**config.mk**
```make
export PLATFORM = ihp-sg13g2
export DESIGN_NAME = dtcore32_scoreboard_flat
export DESIGN_NICKNAME = d
export VERILOG_FILES = /design/src/rtl/dtcore32_scoreboard_if.sv /design/src/rtl/dtcore32_scoreboard.sv /design/src/flat_wrapper.sv
export SDC_FILE = /design/constraint.sdc
export NUM_CORES = 1
export LEC_CHECK = 0
export BUFFER_PORTS_ARGS = -buffer_cell sg13g2_buf_1
export CORE_ASPECT_RATIO = 1.75
export CORE_MARGIN = 20
export CORE_UTILIZATION = 48
export DETAILED_ROUTE_END_ITERATION = 10
export PLACE_DENSITY = 0.8
export SLEW_MARGIN = 40
export SYNTH_ARGS = -nofsm -noshare
export SYNTH_HDL_FRONTEND = slang
export SYNTH_SLANG_ARGS = --single-unit
```
**constraint.sdc**
```tcl
create_clock -name clk_i -period 1.3 [get_ports clk_i]
set_input_delay 0.26 -clock clk_i [delete_from_list [all_inputs] [get_ports clk_i]]
set_output_delay 0.26 -clock clk_i [all_outputs]
set_load 0.05 [all_outputs]
```
**src/rtl/dtcore32_scoreboard_if.sv**
```systemverilog
// Bundle between the ID/completion/flush logic and the register scoreboard.
// Master drives ID, completion and kill information; the slave (scoreboard) returns stall, slot and status.
interface dtcore32_scoreboard_if #(
  parameter int NUM_SLOTS  = 4,
  parameter int REG_ADDR_W = 5
);
  localparam int SLOT_W = (NUM_SLOTS > 1) ? $clog2(NUM_SLOTS) : 1;

  logic                  ID_valid_i;
  logic [REG_ADDR_W-1:0] ID_rs1_addr_i;
  logic [REG_ADDR_W-1:0] ID_rs2_addr_i;
  logic                  ID_rs1_used_i;
  logic                  ID_rs2_used_i;
  logic [REG_ADDR_W-1:0] ID_rd_addr_i;
  logic                  ID_ll_i;
  logic                  ID_flush_i;
  logic                  ID_stall_o;
  logic [SLOT_W-1:0]     ID_slot_o;
  logic                  cmpl_valid_i;
  logic [SLOT_W-1:0]     cmpl_slot_i;
  logic [NUM_SLOTS-1:0]  kill_mask_i;
  logic                  flush_all_i;
  logic [NUM_SLOTS-1:0]  busy_mask_o;
  logic                  full_o;
  logic                  err_o;
  logic [31:0]           stall_cycles_o;

  modport master (
    output ID_valid_i, ID_rs1_addr_i, ID_rs2_addr_i, ID_rs1_used_i, ID_rs2_used_i,
    output ID_rd_addr_i, ID_ll_i, ID_flush_i,
    output cmpl_valid_i, cmpl_slot_i, kill_mask_i, flush_all_i,
    input  ID_stall_o, ID_slot_o, busy_mask_o, full_o, err_o, stall_cycles_o
  );

  modport slave (
    input  ID_valid_i, ID_rs1_addr_i, ID_rs2_addr_i, ID_rs1_used_i, ID_rs2_used_i,
    input  ID_rd_addr_i, ID_ll_i, ID_flush_i,
    input  cmpl_valid_i, cmpl_slot_i, kill_mask_i, flush_all_i,
    output ID_stall_o, ID_slot_o, busy_mask_o, full_o, err_o, stall_cycles_o
  );
endinterface

```
**src/rtl/dtcore32_scoreboard.sv**
```systemverilog
// Register scoreboard tracking in-flight long-latency writes (loads, CSR reads, mul/div).
// Optional stall statistics counter enabled by defining DTCORE32_SB_STATS_EN.
module dtcore32_scoreboard #(
  parameter int NUM_SLOTS  = 4,
  parameter int REG_ADDR_W = 5
) (
  input  logic                 clk_i,
  input  logic                 rst_i,
  dtcore32_scoreboard_if.slave sb
);
  localparam int SLOT_W = (NUM_SLOTS > 1) ? $clog2(NUM_SLOTS) : 1;

  logic [NUM_SLOTS-1:0]  valid_q, valid_d;
  logic [REG_ADDR_W-1:0] rd_q [NUM_SLOTS];
  logic [REG_ADDR_W-1:0] rd_d [NUM_SLOTS];
  logic                  err_q;
  logic                  err_set;

  logic                  raw, rd_match, long_rd, waw, nofree, full, stall, alloc;
  logic                  free_found;
  logic [SLOT_W-1:0]     free_idx;
  logic                  cmpl_in_range;

  // Hazards look only at registered slots, so a same-cycle free unstalls one cycle late.
  always_comb begin
    raw      = 1'b0;
    rd_match = 1'b0;
    for (int k = 0; k < NUM_SLOTS; k++) begin
      if (valid_q[k]) begin
        if (sb.ID_rs1_used_i && (sb.ID_rs1_addr_i != '0) && (rd_q[k] == sb.ID_rs1_addr_i))
          raw = 1'b1;
        if (sb.ID_rs2_used_i && (sb.ID_rs2_addr_i != '0) && (rd_q[k] == sb.ID_rs2_addr_i))
          raw = 1'b1;
        if (rd_q[k] == sb.ID_rd_addr_i)
          rd_match = 1'b1;
      end
    end
  end

  // Scan downward so the lowest free index is the one left standing.
  always_comb begin
    free_found = 1'b0;
    free_idx   = '0;
    for (int k = NUM_SLOTS - 1; k >= 0; k--) begin
      if (!valid_q[k]) begin
        free_found = 1'b1;
        free_idx   = SLOT_W'(k);
      end
    end
  end

  assign full    = &valid_q;
  assign long_rd = sb.ID_ll_i && (sb.ID_rd_addr_i != '0);
  assign waw     = long_rd && rd_match;
  assign nofree  = long_rd && full;
  assign stall   = sb.ID_valid_i && (raw || waw || nofree);
  assign alloc   = sb.ID_valid_i && long_rd && !stall && !sb.ID_flush_i && free_found;

  assign cmpl_in_range = (32'(sb.cmpl_slot_i) < 32'(NUM_SLOTS));

  // flush_all dominates; kill and completion both clear; alloc uses a slot free before this edge.
  always_comb begin
    valid_d = valid_q;
    rd_d    = rd_q;
    err_set = 1'b0;
    if (sb.flush_all_i) begin
      valid_d = '0;
    end else begin
      valid_d = valid_q & ~sb.kill_mask_i;
      if (sb.cmpl_valid_i) begin
        if (cmpl_in_range && valid_q[sb.cmpl_slot_i])
          valid_d[sb.cmpl_slot_i] = 1'b0;
        else
          err_set = 1'b1;
      end
      if (alloc) begin
        valid_d[free_idx] = 1'b1;
        rd_d[free_idx]    = sb.ID_rd_addr_i;
      end
    end
  end

  always_ff @(posedge clk_i or posedge rst_i) begin
    if (rst_i) begin
      valid_q <= '0;
      err_q   <= 1'b0;
      for (int k = 0; k < NUM_SLOTS; k++)
        rd_q[k] <= '0;
    end else begin
      valid_q <= valid_d;
      err_q   <= err_q | err_set;
      for (int k = 0; k < NUM_SLOTS; k++)
        rd_q[k] <= rd_d[k];
    end
  end

  assign sb.ID_stall_o  = stall;
  assign sb.ID_slot_o   = free_found ? free_idx : '0;
  assign sb.busy_mask_o = valid_q;
  assign sb.full_o      = full;
  assign sb.err_o       = err_q;

`ifdef DTCORE32_SB_STATS_EN
  logic [31:0] stall_cnt_q;

  // Saturating; flush_all deliberately leaves it alone.
  always_ff @(posedge clk_i or posedge rst_i) begin
    if (rst_i)
      stall_cnt_q <= '0;
    else if (stall && (stall_cnt_q != 32'hFFFF_FFFF))
      stall_cnt_q <= stall_cnt_q + 32'd1;
  end

  assign sb.stall_cycles_o = stall_cnt_q;
`else
  assign sb.stall_cycles_o = 32'd0;
`endif
endmodule

```
**src/flat_wrapper.sv**
```systemverilog
// flat-port wrapper written by rule: the top's interface ports become plain ports
module dtcore32_scoreboard_flat 
#(
  parameter int NUM_SLOTS  = 4,
  parameter int REG_ADDR_W = 5
)
  (clk_i, rst_i, sb_ID_valid_i, sb_ID_rs1_addr_i, sb_ID_rs2_addr_i, sb_ID_rs1_used_i, sb_ID_rs2_used_i, sb_ID_rd_addr_i, sb_ID_ll_i, sb_ID_flush_i, sb_cmpl_valid_i, sb_cmpl_slot_i, sb_kill_mask_i, sb_flush_all_i, sb_ID_stall_o, sb_ID_slot_o, sb_busy_mask_o, sb_full_o, sb_err_o, sb_stall_cycles_o);
  dtcore32_scoreboard_if #(.NUM_SLOTS(NUM_SLOTS), .REG_ADDR_W(REG_ADDR_W)) sb_i ();
  input  logic clk_i;
  input  logic rst_i;
  input wire logic [$bits(sb_i.ID_valid_i)-1:0] sb_ID_valid_i;
  input wire logic [$bits(sb_i.ID_rs1_addr_i)-1:0] sb_ID_rs1_addr_i;
  input wire logic [$bits(sb_i.ID_rs2_addr_i)-1:0] sb_ID_rs2_addr_i;
  input wire logic [$bits(sb_i.ID_rs1_used_i)-1:0] sb_ID_rs1_used_i;
  input wire logic [$bits(sb_i.ID_rs2_used_i)-1:0] sb_ID_rs2_used_i;
  input wire logic [$bits(sb_i.ID_rd_addr_i)-1:0] sb_ID_rd_addr_i;
  input wire logic [$bits(sb_i.ID_ll_i)-1:0] sb_ID_ll_i;
  input wire logic [$bits(sb_i.ID_flush_i)-1:0] sb_ID_flush_i;
  input wire logic [$bits(sb_i.cmpl_valid_i)-1:0] sb_cmpl_valid_i;
  input wire logic [$bits(sb_i.cmpl_slot_i)-1:0] sb_cmpl_slot_i;
  input wire logic [$bits(sb_i.kill_mask_i)-1:0] sb_kill_mask_i;
  input wire logic [$bits(sb_i.flush_all_i)-1:0] sb_flush_all_i;
  output wire logic [$bits(sb_i.ID_stall_o)-1:0] sb_ID_stall_o;
  output wire logic [$bits(sb_i.ID_slot_o)-1:0] sb_ID_slot_o;
  output wire logic [$bits(sb_i.busy_mask_o)-1:0] sb_busy_mask_o;
  output wire logic [$bits(sb_i.full_o)-1:0] sb_full_o;
  output wire logic [$bits(sb_i.err_o)-1:0] sb_err_o;
  output wire logic [$bits(sb_i.stall_cycles_o)-1:0] sb_stall_cycles_o;
  assign sb_i.ID_valid_i = sb_ID_valid_i;
  assign sb_i.ID_rs1_addr_i = sb_ID_rs1_addr_i;
  assign sb_i.ID_rs2_addr_i = sb_ID_rs2_addr_i;
  assign sb_i.ID_rs1_used_i = sb_ID_rs1_used_i;
  assign sb_i.ID_rs2_used_i = sb_ID_rs2_used_i;
  assign sb_i.ID_rd_addr_i = sb_ID_rd_addr_i;
  assign sb_i.ID_ll_i = sb_ID_ll_i;
  assign sb_i.ID_flush_i = sb_ID_flush_i;
  assign sb_i.cmpl_valid_i = sb_cmpl_valid_i;
  assign sb_i.cmpl_slot_i = sb_cmpl_slot_i;
  assign sb_i.kill_mask_i = sb_kill_mask_i;
  assign sb_i.flush_all_i = sb_flush_all_i;
  assign sb_ID_stall_o = sb_i.ID_stall_o;
  assign sb_ID_slot_o = sb_i.ID_slot_o;
  assign sb_busy_mask_o = sb_i.busy_mask_o;
  assign sb_full_o = sb_i.full_o;
  assign sb_err_o = sb_i.err_o;
  assign sb_stall_cycles_o = sb_i.stall_cycles_o;
  dtcore32_scoreboard #(.NUM_SLOTS(NUM_SLOTS), .REG_ADDR_W(REG_ADDR_W)) u_core (.clk_i(clk_i), .rst_i(rst_i), .sb(sb_i));
endmodule
```
==> results.md, run 1 <==
* H-tree Lvls at 2
* Final setup margin at -0.198 ns
* Fin area at between 4000 and 5000 µm²
* Final Cycle Share at 115%
* Clock buffers created by TritonCTS at 5
* Die X at 107 µm
* Well Taps at 0
* Clk sinks at 25
* Final #Nets at roughly 360
* Post-synthesis simple-gate area fraction at between 10% and 20%
* Clock share of power at between 10% and 20%
* First-pass GRT wire length at between 10000 and 15000 µm
* Maximum root-to-sink buffer count at 2
* Final GP Congestion at about 0.56
* Gr usage total at about 7.4%
* Placed instance area at around 4400 µm²
* Most instantiated library cell after synthesis: xor2_1
* Kind of critical path: flop to primary output
* Final Hold Violating Endpoints at 0
* Sequential share of the synthesized area at between 30% and 40%
* Vias at 1846
* LEAKAGE at approximately 210 nW
* Mapped Cells at about 230
* Initial core utilization at 49.9%
* Slowest CP cell: dfrbpq_2
* Largest family of logic cells by synthesized area: XOR/XNOR gates
* Endpoints failing setup at 25
* Vias in the first global route at ~1900
* Io pins at 71
* Number of buffers added on ports at 38
* Die footprint at about 17000 µm²
* Status: finished, violations left
* Hold WC Path Type: input pin to flop
* Post-synthesis mux area share at a little over a tenth
* Die height at ~160 µm
* Gate power share at between 20% and 30%
* Synth cell count leaders: xor2_1 (49), buf_1 (33), dfrbpq_1 (25)
* Crit-path cells: xor2_1, nor4_2, nand3_1, nand4_1, buf_1, nand2b_1, a21oi_2, buf_8
* Vias per Instance at roughly 5.7
* Reg2Reg Setup Slack at -0.11 ns
* Clk pin slew, worst setup/hold paths at ~0.050 ns
* CP endpoint kind: primary output
* CTS tree: done
* Crit path max fanout at 2
* Tightest Pin Transition at approximately 0.28 ns
* Synth Flop Type: dfrbpq_1
* Required time at the worst-slack endpoint at approximately 1.0 ns
* Root buffer cell: buf_4
* Antenna violations before repair at 0
* Compound-gate portion of the synthesized area at approximately 3.3%
* RSZ-0062 raised after global routing: true
* Worst path max stage delay at 0.19 ns
* P&R area growth vs syn at 24.0%
* Residual DRC at 0
* Yosys cell types at 29
* Dpl hpwl at 7230 µm
* Internal at around 0.0014 W
* Worst endpoint data arrival time at approximately 1.2 ns
* Dpl cells at 313
* WL per Instance at about 26 µm
* MaxCap Viol Count at 0
* Final non-filler cell total at 326
* Xor/xnor cell area share of the yosys netlist at approximately 23%
* Clock Skew at about 0.0053 ns
* Pins over their fanout limit at 0
* WL final at about 8600 µm
* Fin. max-slew vios at 0
* Post-DRT Antenna Nets at 0
* P_sw at ~0.00046 W
* Maximum VDD drop at roughly 4500 µV
* Failing checks: negative setup slack
* Leading post-synthesis cells by cell area: dfrbpq_1 (33%), xor2_1 (19%), mux2_1 (8.7%)
* WHS at around 0.28 ns
* Fin crit period at 1.50 ns
* Core area at between 7000 and 8000 µm²
* Slew margin rel. at 89.0%
* Mapped cell area at roughly 3700 µm²
* First-pass DRT Iterations at 4
* Syn. warnings at 1
* Number of DRC markers in iteration 0 at between 100 and 150
* Worst-Skew Late Latency at approximately 0.19 ns
* Switching share of power at approximately a quarter
* Startpoint class of the critical path: flop
* Synth area leader: dfrbpq_1
* Power density over the cells at between 400 and 500 nW/µm²
* Row count at 30
* Largest net degree at the start of global routing at 9
* FMAX at between 0.6 and 0.7 GHz
* Layout cell share with drive strength beyond 1 at a little under a fifth
* Yosys top cell area share at approximately 33%
* Antenna Cells at 0
* Sequential Power Share at 60.5%
* Avg Cell Area, Syn at ~16 µm²
* Global route overflow at 0
* #FFs+latches synth at 25
[power by group through the flow]
stage | clock network (W) | logic, W | registers [W]
2_1_floorplan | 0 | 0.000313 | 0.00116
3_3_place_gp | 0 | 0.000407 | 0.00116
3_5_place_dp | 0 | 0.000416 | 0.00116
4_1_cts | 0.000318 | 0.000431 | 0.00116
5_1_grt | 0.000346 | 0.000475 | 0.00116
6_report | 0.000309 | 0.000445 | 0.00116
[layer usage]
layer	wire length [µm]	vias up	GRT usage, %
Metal5	2	-	0
Metal4	417	2	0
Metal3	3750	70	10.7
Metal2	4470	842	19.8
Metal1	-	932	-
[cell type report]
cell class	instances	area (µm²)
inverter	5	27.2
clock inverter	3	16.3
clock buffer	5	72.6
fill	401	2860
tie	32	232
sequential	25	1250
multi-input combinational	153	2120
timing repair buffer	103	933
[kinds of logic after synthesis]
| kind of cell | Yosys count |
|---|---|
| other cells | 1 |
| buf+inv | 49 |
| xor+xnor | 60 |
| simple gates | 59 |
| mux | 21 |
| flops | 25 |
| compound gates | 13 |
[state kept, by name, indices dropped and copies added (netlist names)]
| signal | flops |
|---|---|
| u_core.rd_q | 20 |
| u_core.sb.busy_mask_o | 4 |
| u_core.sb.err_o | 1 |
[cell usage in the layout (no fill, tap or decap), types with 4 or more instances in the layout]
master	netlist	final
mux2_1	18	18
dfrbpq_1	25	11
nand3_1	17	17
buf_8	4	6
buf_2	0	8
xor2_1	49	49
or4_1	4	4
o21ai_1	5	5
buf_4	5	15
a21oi_2	1	6
nor4_2	1	10
dfrbpq_2	0	14
nor2_1	5	5
buf_1	33	79
xnor2_1	11	11
nor4_1	13	4
tielo	1	32
nand2_1	6	6
inv_1	5	8
[final timing paths]
kind                              startpoint                       end  cells after the start
max                           u_core.rd_q[7]             sb_ID_stall_o                      8
min                        sb_kill_mask_i[3]  u_core.sb.busy_mask_o[3]                      4
max reg2reg                  u_core.rd_q[11]            u_core.rd_q[6]                      9
min reg2reg                  u_core.sb.err_o           u_core.sb.err_o                      1
max in group asynchronous              rst_i            u_core.rd_q[8]                      3
min in group asynchronous              rst_i           u_core.rd_q[11]                      2
[worst max-delay path: cells and delay by family, from the launching register on]
kind                      cells  cell delay, ns
AOI/OAI and AO/OA             1            0.09
DFF                           1            0.19
xor gates and xnor gates      1            0.11
buffers and inverters         2            0.18
and+or+nand+nor               4            0.47
[metrics by stage]
step	power [W]	setup WS (ns)	setup TNS (ns)	utilization (%)
global placement	0.00157	-0.333	-7.34	58.1
global route	0.00198	-0.276	-4.51	61.9
finish	0.00191	-0.198	-2.81	61.9
CTS	0.00190	-0.200	-2.22	61.4
floorplan	0.00147	-0.0945	-1.58	-
detailed placement	0.00158	-0.372	-8.04	58.1
[timing repair]
| action | 4_1_cts | 5_1_grt |
|---|---|---|
| pin swaps | 11 | 8 |
| endpoints found under the hold margin | 0 | 0 |
| resized for setup | 24 | 6 |
| hold buffers | 0 | 0 |
| endpoints found under the setup margin | 25 | 25 |
| setup buffers | 3 | 2 |
Note: power is estimated with default switching activity, not from simulation.
==> run 2: changes to the inputs <==
--- a/config.mk
+++ b/config.mk
@@ -6,11 +6,14 @@
 export NUM_CORES = 1
 export LEC_CHECK = 0
 export BUFFER_PORTS_ARGS = -buffer_cell sg13g2_buf_1
+export CELL_PAD_IN_SITES_DETAIL_PLACEMENT = 1
+export CELL_PAD_IN_SITES_GLOBAL_PLACEMENT = 1
 export CORE_ASPECT_RATIO = 1.75
 export CORE_MARGIN = 20
-export CORE_UTILIZATION = 48
+export CORE_UTILIZATION = 38
+export CTS_BUF_LIST = sg13g2_buf_4
 export DETAILED_ROUTE_END_ITERATION = 10
-export PLACE_DENSITY = 0.8
+export PLACE_DENSITY = 0.81
 export SLEW_MARGIN = 40
 export SYNTH_ARGS = -nofsm -noshare
 export SYNTH_HDL_FRONTEND = slang
==> results.md, run 2 (synthesis results as in run 1) <==
* Crit-path cells: xor2_1, nor4_1, nand3_1, a21oi_2, buf_1, nor4_2, a21oi_2, buf_8 (was xor2_1, nor4_2, nand3_1, nand4_1, buf_1, nand2b_1, a21oi_2, buf_8)
* Die height at 171 µm (was 157 µm)
* WL final at 10200 µm (was 8640 µm)
* Vias at 1910 (was 1846)
* FMAX at 0.641 GHz (was 0.668 GHz)
* Clk sinks at 25 (unchanged)
* Most frequent cells in the layout: buf_1 (80), xor2_1 (49), tielo (32) (was buf_1 (79), xor2_1 (49), tielo (32))
* Most used cell along the critical path: a21oi_2
* Max reg flops at 20 (unchanged)
* Vias per Instance at 5.74 (was 5.66)
* Clock Skew at 0.00632 ns (was 0.00529 ns)
* Metal4 wire len at 546 µm (was 417 µm)
* WL per Instance at 30.7 µm (was 26.5 µm)
* CP endpoint kind: primary output (unchanged)
* Number of DRC markers in iteration 0 at 101 (unchanged)
* First-pass GRT wire length at 14600 µm (was 12900 µm)
* Maximum root-to-sink buffer count at 2 (unchanged)
* Io pins at 71 (unchanged)
* Total power at 0.00196 W (was 0.00191 W)
* Row count at 34 (was 30)
* Die X at 115 µm (was 107 µm)
* Final Cycle Share at 120% (was 115%)
* Antenna Cells at 0 (unchanged)
* Core area at 9620 µm² (was 7510 µm²)
* Well Taps at 0 (unchanged)
* Endpoints failing setup at 25 (unchanged)
* Clk pin slew, worst setup/hold paths at 0.05 ns (about the same)
* CTS tree: done (unchanged)
* Hold WC Path Type: input pin to flop (unchanged)
* Clock buffers created by TritonCTS at 5 (unchanged)
* Antenna violations before repair at 0 (unchanged)
* Initial core utilization at 39.0% (was 49.9%)
* Slowest CP cell: dfrbpq_2 (unchanged)
* Worst endpoint data arrival time at 1.30 ns (was 1.24 ns)
* Layout cell share with drive strength beyond 1 at 23.1% (was 19.0%)
* WL Metal3 at 3930 µm (was 3750 µm)
* Dpl hpwl at 8230 µm (was 7230 µm)
* Startpoint class of the critical path: flop (unchanged)
* Die footprint at 19700 µm² (was 16800 µm²)
* Pins over their fanout limit at 0 (unchanged)
* Slew margin rel. at 90.5% (was 89.0%)
* Final Hold Violating Endpoints at 0 (unchanged)
* LEAKAGE at 293 nW (was 206 nW)
* Worst-Skew Late Latency at 0.20 ns (was 0.19 ns)
* Status: finished, violations left (unchanged)
* Final setup margin at -0.260 ns (was -0.198 ns)
* RSZ-0062 raised after global routing: true (unchanged)
* Tightest Pin Transition at 0.237 ns (was 0.276 ns)
* Kind of critical path: flop to primary output (unchanged)
* Cts hold-fix bufs at 0 (unchanged)
* Worst path max stage delay at 0.22 ns (was 0.19 ns)
* Largest net degree at the start of global routing at 9 (unchanged)
* Metal2 WL at 5750 µm (was 4470 µm)
* Root buffer cell: buf_4 (unchanged)
* Failing checks: negative setup slack (unchanged)
* Vias in the first global route at 1964 (was 1863)
* Commonest non-fill, non-tap cell in the layout: buf_1 (unchanged)
* WHS at 0.266 ns (was 0.278 ns)
* Post-DRT Antenna Nets at 0 (unchanged)
* Fin. max-slew vios at 0 (unchanged)
* Fin crit period at 1.56 ns (was 1.50 ns)
* Maximum VDD drop at 2630 µV (was 4510 µV)
* MaxCap Viol Count at 0 (unchanged)
* Number of buffers added on ports at 38 (unchanged)
* Final GP Congestion at 0.548 (was 0.564)
* H-tree Lvls at 2 (unchanged)
* Final #Nets at 362 (was 355)
* Global route overflow at 0 (unchanged)
* Crit path max fanout at 4 (was 2)
* Power density over the cells at 410 nW/µm² (was 411 nW/µm²)
* First-pass DRT Iterations at 4 (unchanged)
* Residual DRC at 0 (unchanged)
* Required time at the worst-slack endpoint at 1.04 ns (about the same)
* P&R area growth vs syn at 27.8% (was 24.0%)
* Largest register by flop count: u_core.rd_q (unchanged)
* Gr usage total at 7.11% (was 7.35%)
==> run 2: cell types whose count changed in the layout (fill, tap and decap cells not counted), sizes merged <==
cell / previous run / this run
buf: 108 / 115
==> run 2: stage by stage <==
step	setup WS [ns]	TNS, ns	area, µm²	std cells	utilization (%)
2_1_floorplan	-0.0945	-1.58	3990	259	-
5_1_grt	-0.350	-5.83	4790	333	49.8
6_report	-0.260	-4.42	4790	333	49.8
4_1_cts	-0.232	-3.30	4720	332	49.1
3_5_place_dp	-0.453	-9.03	4360	318	45.3
3_3_place_gp	-0.408	-7.86	4360	318	45.3
==> run 2: worst max-delay path: cells and delay by family, from the launching register on <==
family / cells / cell delay, ns
buffers and inverters: 2 / 0.19
flip-flops: 1 / 0.22
AO/OA/AOI/OAI: 2 / 0.20
AND/OR/NAND/NOR: 3 / 0.38
XOR/XNOR: 1 / 0.12
==> run 2: cell type report <==
cell class | instances | area, µm²
fillers | 685 | 4830
multi-input cells | 153 | 2150
flip-flops and latches | 25 | 1260
repair buffers | 110 | 1030
tie cells | 32 | 232
clock buffers | 5 | 72.6
inverters | 5 | 27.2
clock inverters | 3 | 16.3
==> run 2: path summary, 6_finish.rpt <==
kind / startpoint / end / slack, ns / cells after the start
max in group asynchronous: rst_i / u_core.rd_q[17] / 0.65 / 3
worst max register to register: u_core.rd_q[14] / u_core.rd_q[2] / -0.16 / 8
worst max-delay path: u_core.rd_q[10] / sb_ID_stall_o / -0.26 / 8
min in group asynchronous: rst_i / u_core.rd_q[1] / 0.34 / 2
worst min register to register: u_core.sb.err_o / u_core.sb.err_o / 0.32 / 1
worst min-delay path: sb_kill_mask_i[2] / u_core.sb.busy_mask_o[2] / 0.27 / 4
==> run 2: timing repair <==
item / 4_1_cts / 5_1_grt
resized for setup: 46 / 16
setup buffers: 8 / 2
endpoints found under the setup margin: 26 / 27
pin swaps: 15 / 10
==> run 2: per-layer routing <==
metal   vias to the layer above  track usage, %  share of wire [%]
Metal5                        -               0                  0
Metal1                      948               -                  -
Metal4                        0           0.145                5.3
Metal3                       62            9.54                 38
Metal2                      900            19.9                 56
==> run 2: power by group <==
group / switching [W] / internal, W
clock: 0.000184 / 0.000150
combinational: 0.000274 / 0.000200
sequential: 0.0000420 / 0.00111
total: 0.000500 / 0.00146
==> run 3: changes to the inputs <==
--- a/config.mk
+++ b/config.mk
@@ -10,10 +10,10 @@
 export CELL_PAD_IN_SITES_GLOBAL_PLACEMENT = 1
 export CORE_ASPECT_RATIO = 1.75
 export CORE_MARGIN = 20
-export CORE_UTILIZATION = 38
+export CORE_UTILIZATION = 46
 export CTS_BUF_LIST = sg13g2_buf_4
 export DETAILED_ROUTE_END_ITERATION = 10
-export PLACE_DENSITY = 0.81
+export PLACE_DENSITY = 0.95
 export SLEW_MARGIN = 40
 export SYNTH_ARGS = -nofsm -noshare
 export SYNTH_HDL_FRONTEND = slang
==> constraint.sdc (replaced) <==
create_clock -name clk_i -period 1.9 [get_ports clk_i]
set_input_delay 0.38 -clock clk_i [delete_from_list [all_inputs] [get_ports clk_i]]
set_output_delay 0.38 -clock clk_i [all_outputs]
set_load 0.05 [all_outputs]
==> results.md, run 3 (synthesis results as in run 1) <==
* MaxCap Viol Count at 0 (unchanged)
* FMAX at ~0.54 GHz
* Metal2 WL at 5930 µm (was 5750 µm)
* Commonest non-fill, non-tap cell in the layout: buf_1 (unchanged)
* Placed instance area at 3940 µm² (was 4360 µm²)
* Vias at 1781 (was 1910)
* Slew margin rel. at 89.5% (was 90.5%)
* Startpoint class of the critical path: input pin (was flop)
* Maximum root-to-sink buffer count at 2 (unchanged)
* Largest net degree at the start of global routing at 9 (unchanged)
* Final Hold Violating Endpoints at 0 (unchanged)
* Fin crit period at between 1.5 and 2 ns
* Clock Skew at 0.00311 ns (was 0.00632 ns)
* WL Metal3 at 3420 µm (was 3930 µm)
* Pins over their fanout limit at 0 (unchanged)
* Most frequent cells in the layout: buf_1 (52), xor2_1 (49), tielo (32) (was buf_1 (80), xor2_1 (49), tielo (32))
* Clk pin slew, worst setup/hold paths at 0.05 ns (about the same)
* WL final at 9790 µm (was 10200 µm)
* Maximum VDD drop at 3030 µV (was 2630 µV)
* P&R area growth vs syn at 10.3% (was 27.8%)
* Crit path max-delay family: simple AND/OR/NAND/NOR gates (unchanged)
* Vias in the first global route at 1769 (was 1964)
* Die X at 108 µm (was 115 µm)
* WHS at 0.328 ns (was 0.266 ns)
* Required time at the worst-slack endpoint at 1.52 ns (was 1.04 ns)
* WL per Instance at 34.9 µm (was 30.7 µm)
* Die footprint at 17300 µm² (was 19700 µm²)
* Fin. max-slew vios at 0 (unchanged)
* Number of setup buffers added after CTS at 0 (was 8)
* Dpl hpwl at 7730 µm (was 8230 µm)
* Initial core utilization at 48.8% (was 39.0%)
* Row count at 30 (was 34)
* CP endpoint kind: primary output (unchanged)
* Worst endpoint data arrival time at 1.49 ns (was 1.30 ns)
* Crit path max fanout at 3 (was 4)
* Clk sinks at 25 (unchanged)
* Crit-path cells: buf_1, buf_1, xor2_1, nor4_2, nand3_1, a21oi_1, nor4_2, a21oi_1, buf_8 (was xor2_1, nor4_1, nand3_1, a21oi_2, buf_1, nor4_2, a21oi_2, buf_8)
* Root buffer cell: buf_4 (unchanged)
* Slowest CP cell: a21oi_1 (was dfrbpq_2)
* Pre-CTS WS at 0.00257 ns (was -0.453 ns)
* Clock buffers created by TritonCTS at 5 (unchanged)
* First-pass GRT wire length at 13800 µm (was 14600 µm)
* Antenna violations before repair at 0 (unchanged)
* Well Taps at 0 (unchanged)
* H-tree Lvls at 2 (unchanged)
* Final setup margin at 0.0349 ns (was -0.260 ns)
* Status: completed (was finished, violations left)
* Io pins at 71 (unchanged)
* LEAKAGE at 207 nW (was 293 nW)
* Number of buffers added on ports at 38 (unchanged)
* Final GP Congestion at 0.531 (was 0.548)
* Kind of critical path: input pin to primary output (was flop to primary output)
* Final Cycle Share at a little over nine tenths
* Residual DRC at 0 (unchanged)
* Fin area at 4140 µm² (was 4790 µm²)
* CP bufs+invs at 3 (was 2)
* Number of DRC markers in iteration 0 at 172 (was 101)
* Total power at 0.00130 W (was 0.00196 W)
* Largest register by flop count: u_core.rd_q (unchanged)
* Post-DRT Antenna Nets at 0 (unchanged)
* Max reg flops at 20 (unchanged)
* Worst path max stage delay at 0.17 ns (was 0.22 ns)
* Layout cell share with drive strength beyond 1 at 9.61% (was 23.1%)
* Endpoints failing setup at 0 (was 25)
* Gr usage total at 7.53% (was 7.11%)
* Die height at 159 µm (was 171 µm)
* Hold WC Path Type: flop to flop (was input pin to flop)
* Antenna Cells at 0 (unchanged)
* Vias per Instance at 6.34 (was 5.74)
* Global route overflow at 0 (unchanged)
* Tightest Pin Transition at 0.262 ns (was 0.237 ns)
* Power density over the cells at 314 nW/µm² (was 410 nW/µm²)
* CTS tree: done (unchanged)
* Final #Nets at 310 (was 362)
* Uppermost layer routed: Metal4 (unchanged)
* Metal4 wire len at 447 µm (was 546 µm)
* First-pass DRT Iterations at 4 (unchanged)
* Worst-Skew Late Latency at 0.20 ns (about the same)
* Core area at 7670 µm² (was 9620 µm²)
## run 3: cell count changes in the layout (fill, tap and decap cells not counted), sizes merged
cell,previous run,this run
buf,115,63
## run 3: path summary, 6_finish.rpt
kind	from	to	slack [ns]	depth (start not counted)
setup reg to reg	u_core.rd_q[12]	u_core.rd_q[12]	0.22	8
min in group asynchronous	rst_i	u_core.rd_q[3]	0.49	2
setup / recovery	sb_ID_rs1_addr_i[4]	sb_ID_stall_o	0.03	9
max in group asynchronous	rst_i	u_core.sb.err_o	1.07	3
hold reg to reg	u_core.sb.err_o	u_core.sb.err_o	0.33	1
hold / removal	u_core.sb.err_o	u_core.sb.err_o	0.33	1
## run 3: power by group
part	internal [W]	switching (W)
logic	0.000101	0.000170
registers	0.000754	0.0000417
clock network	0.000102	0.000127
total	0.000957	0.000339
## run 3: layout make-up
cell class,count,area [µm²]
Timing Repair Buffer,58,461
Clock buffer,5,72.6
Tie cell,32,232
Inverter,5,27.2
Fill cell,539,3540
Clock inverter,3,16.3
Multi-Input combinational cell,153,2100
Sequential cell,25,1220
## run 3: worst register-to-register path: cells and delay by family (launching register included)
family                 cells  stage delay [ns]
AO/OA/AOI/OAI              1             0.07
XOR/XNOR                   1             0.22
buffers and inverters      1             0.15
flip-flops                 1             0.28
multiplexers               1             0.15
AND/OR/NAND/NOR            4             0.69
## run 3: repair_timing
item	4_1_cts	5_1_grt
pin swaps	0	1
gates resized for setup	1	10
endpoints found under the setup margin	1	1
hold buffers	0	0
## run 3: through the flow
step	util, %	std cells	setup TNS [ns]
final	53.9	281	0
after CTS	52.6	281	0
after global placement	51.3	273	0
after detailed placement	51.3	273	0
after floorplan	-	259	0
after global routing	53.9	281	-0.0237
## run 3: per-layer routing
layer	track usage, %	vias up
Metal1	-	840
Metal2	23.0	881
Metal3	9.01	60
Metal4	0.111	0
Metal5	0	-
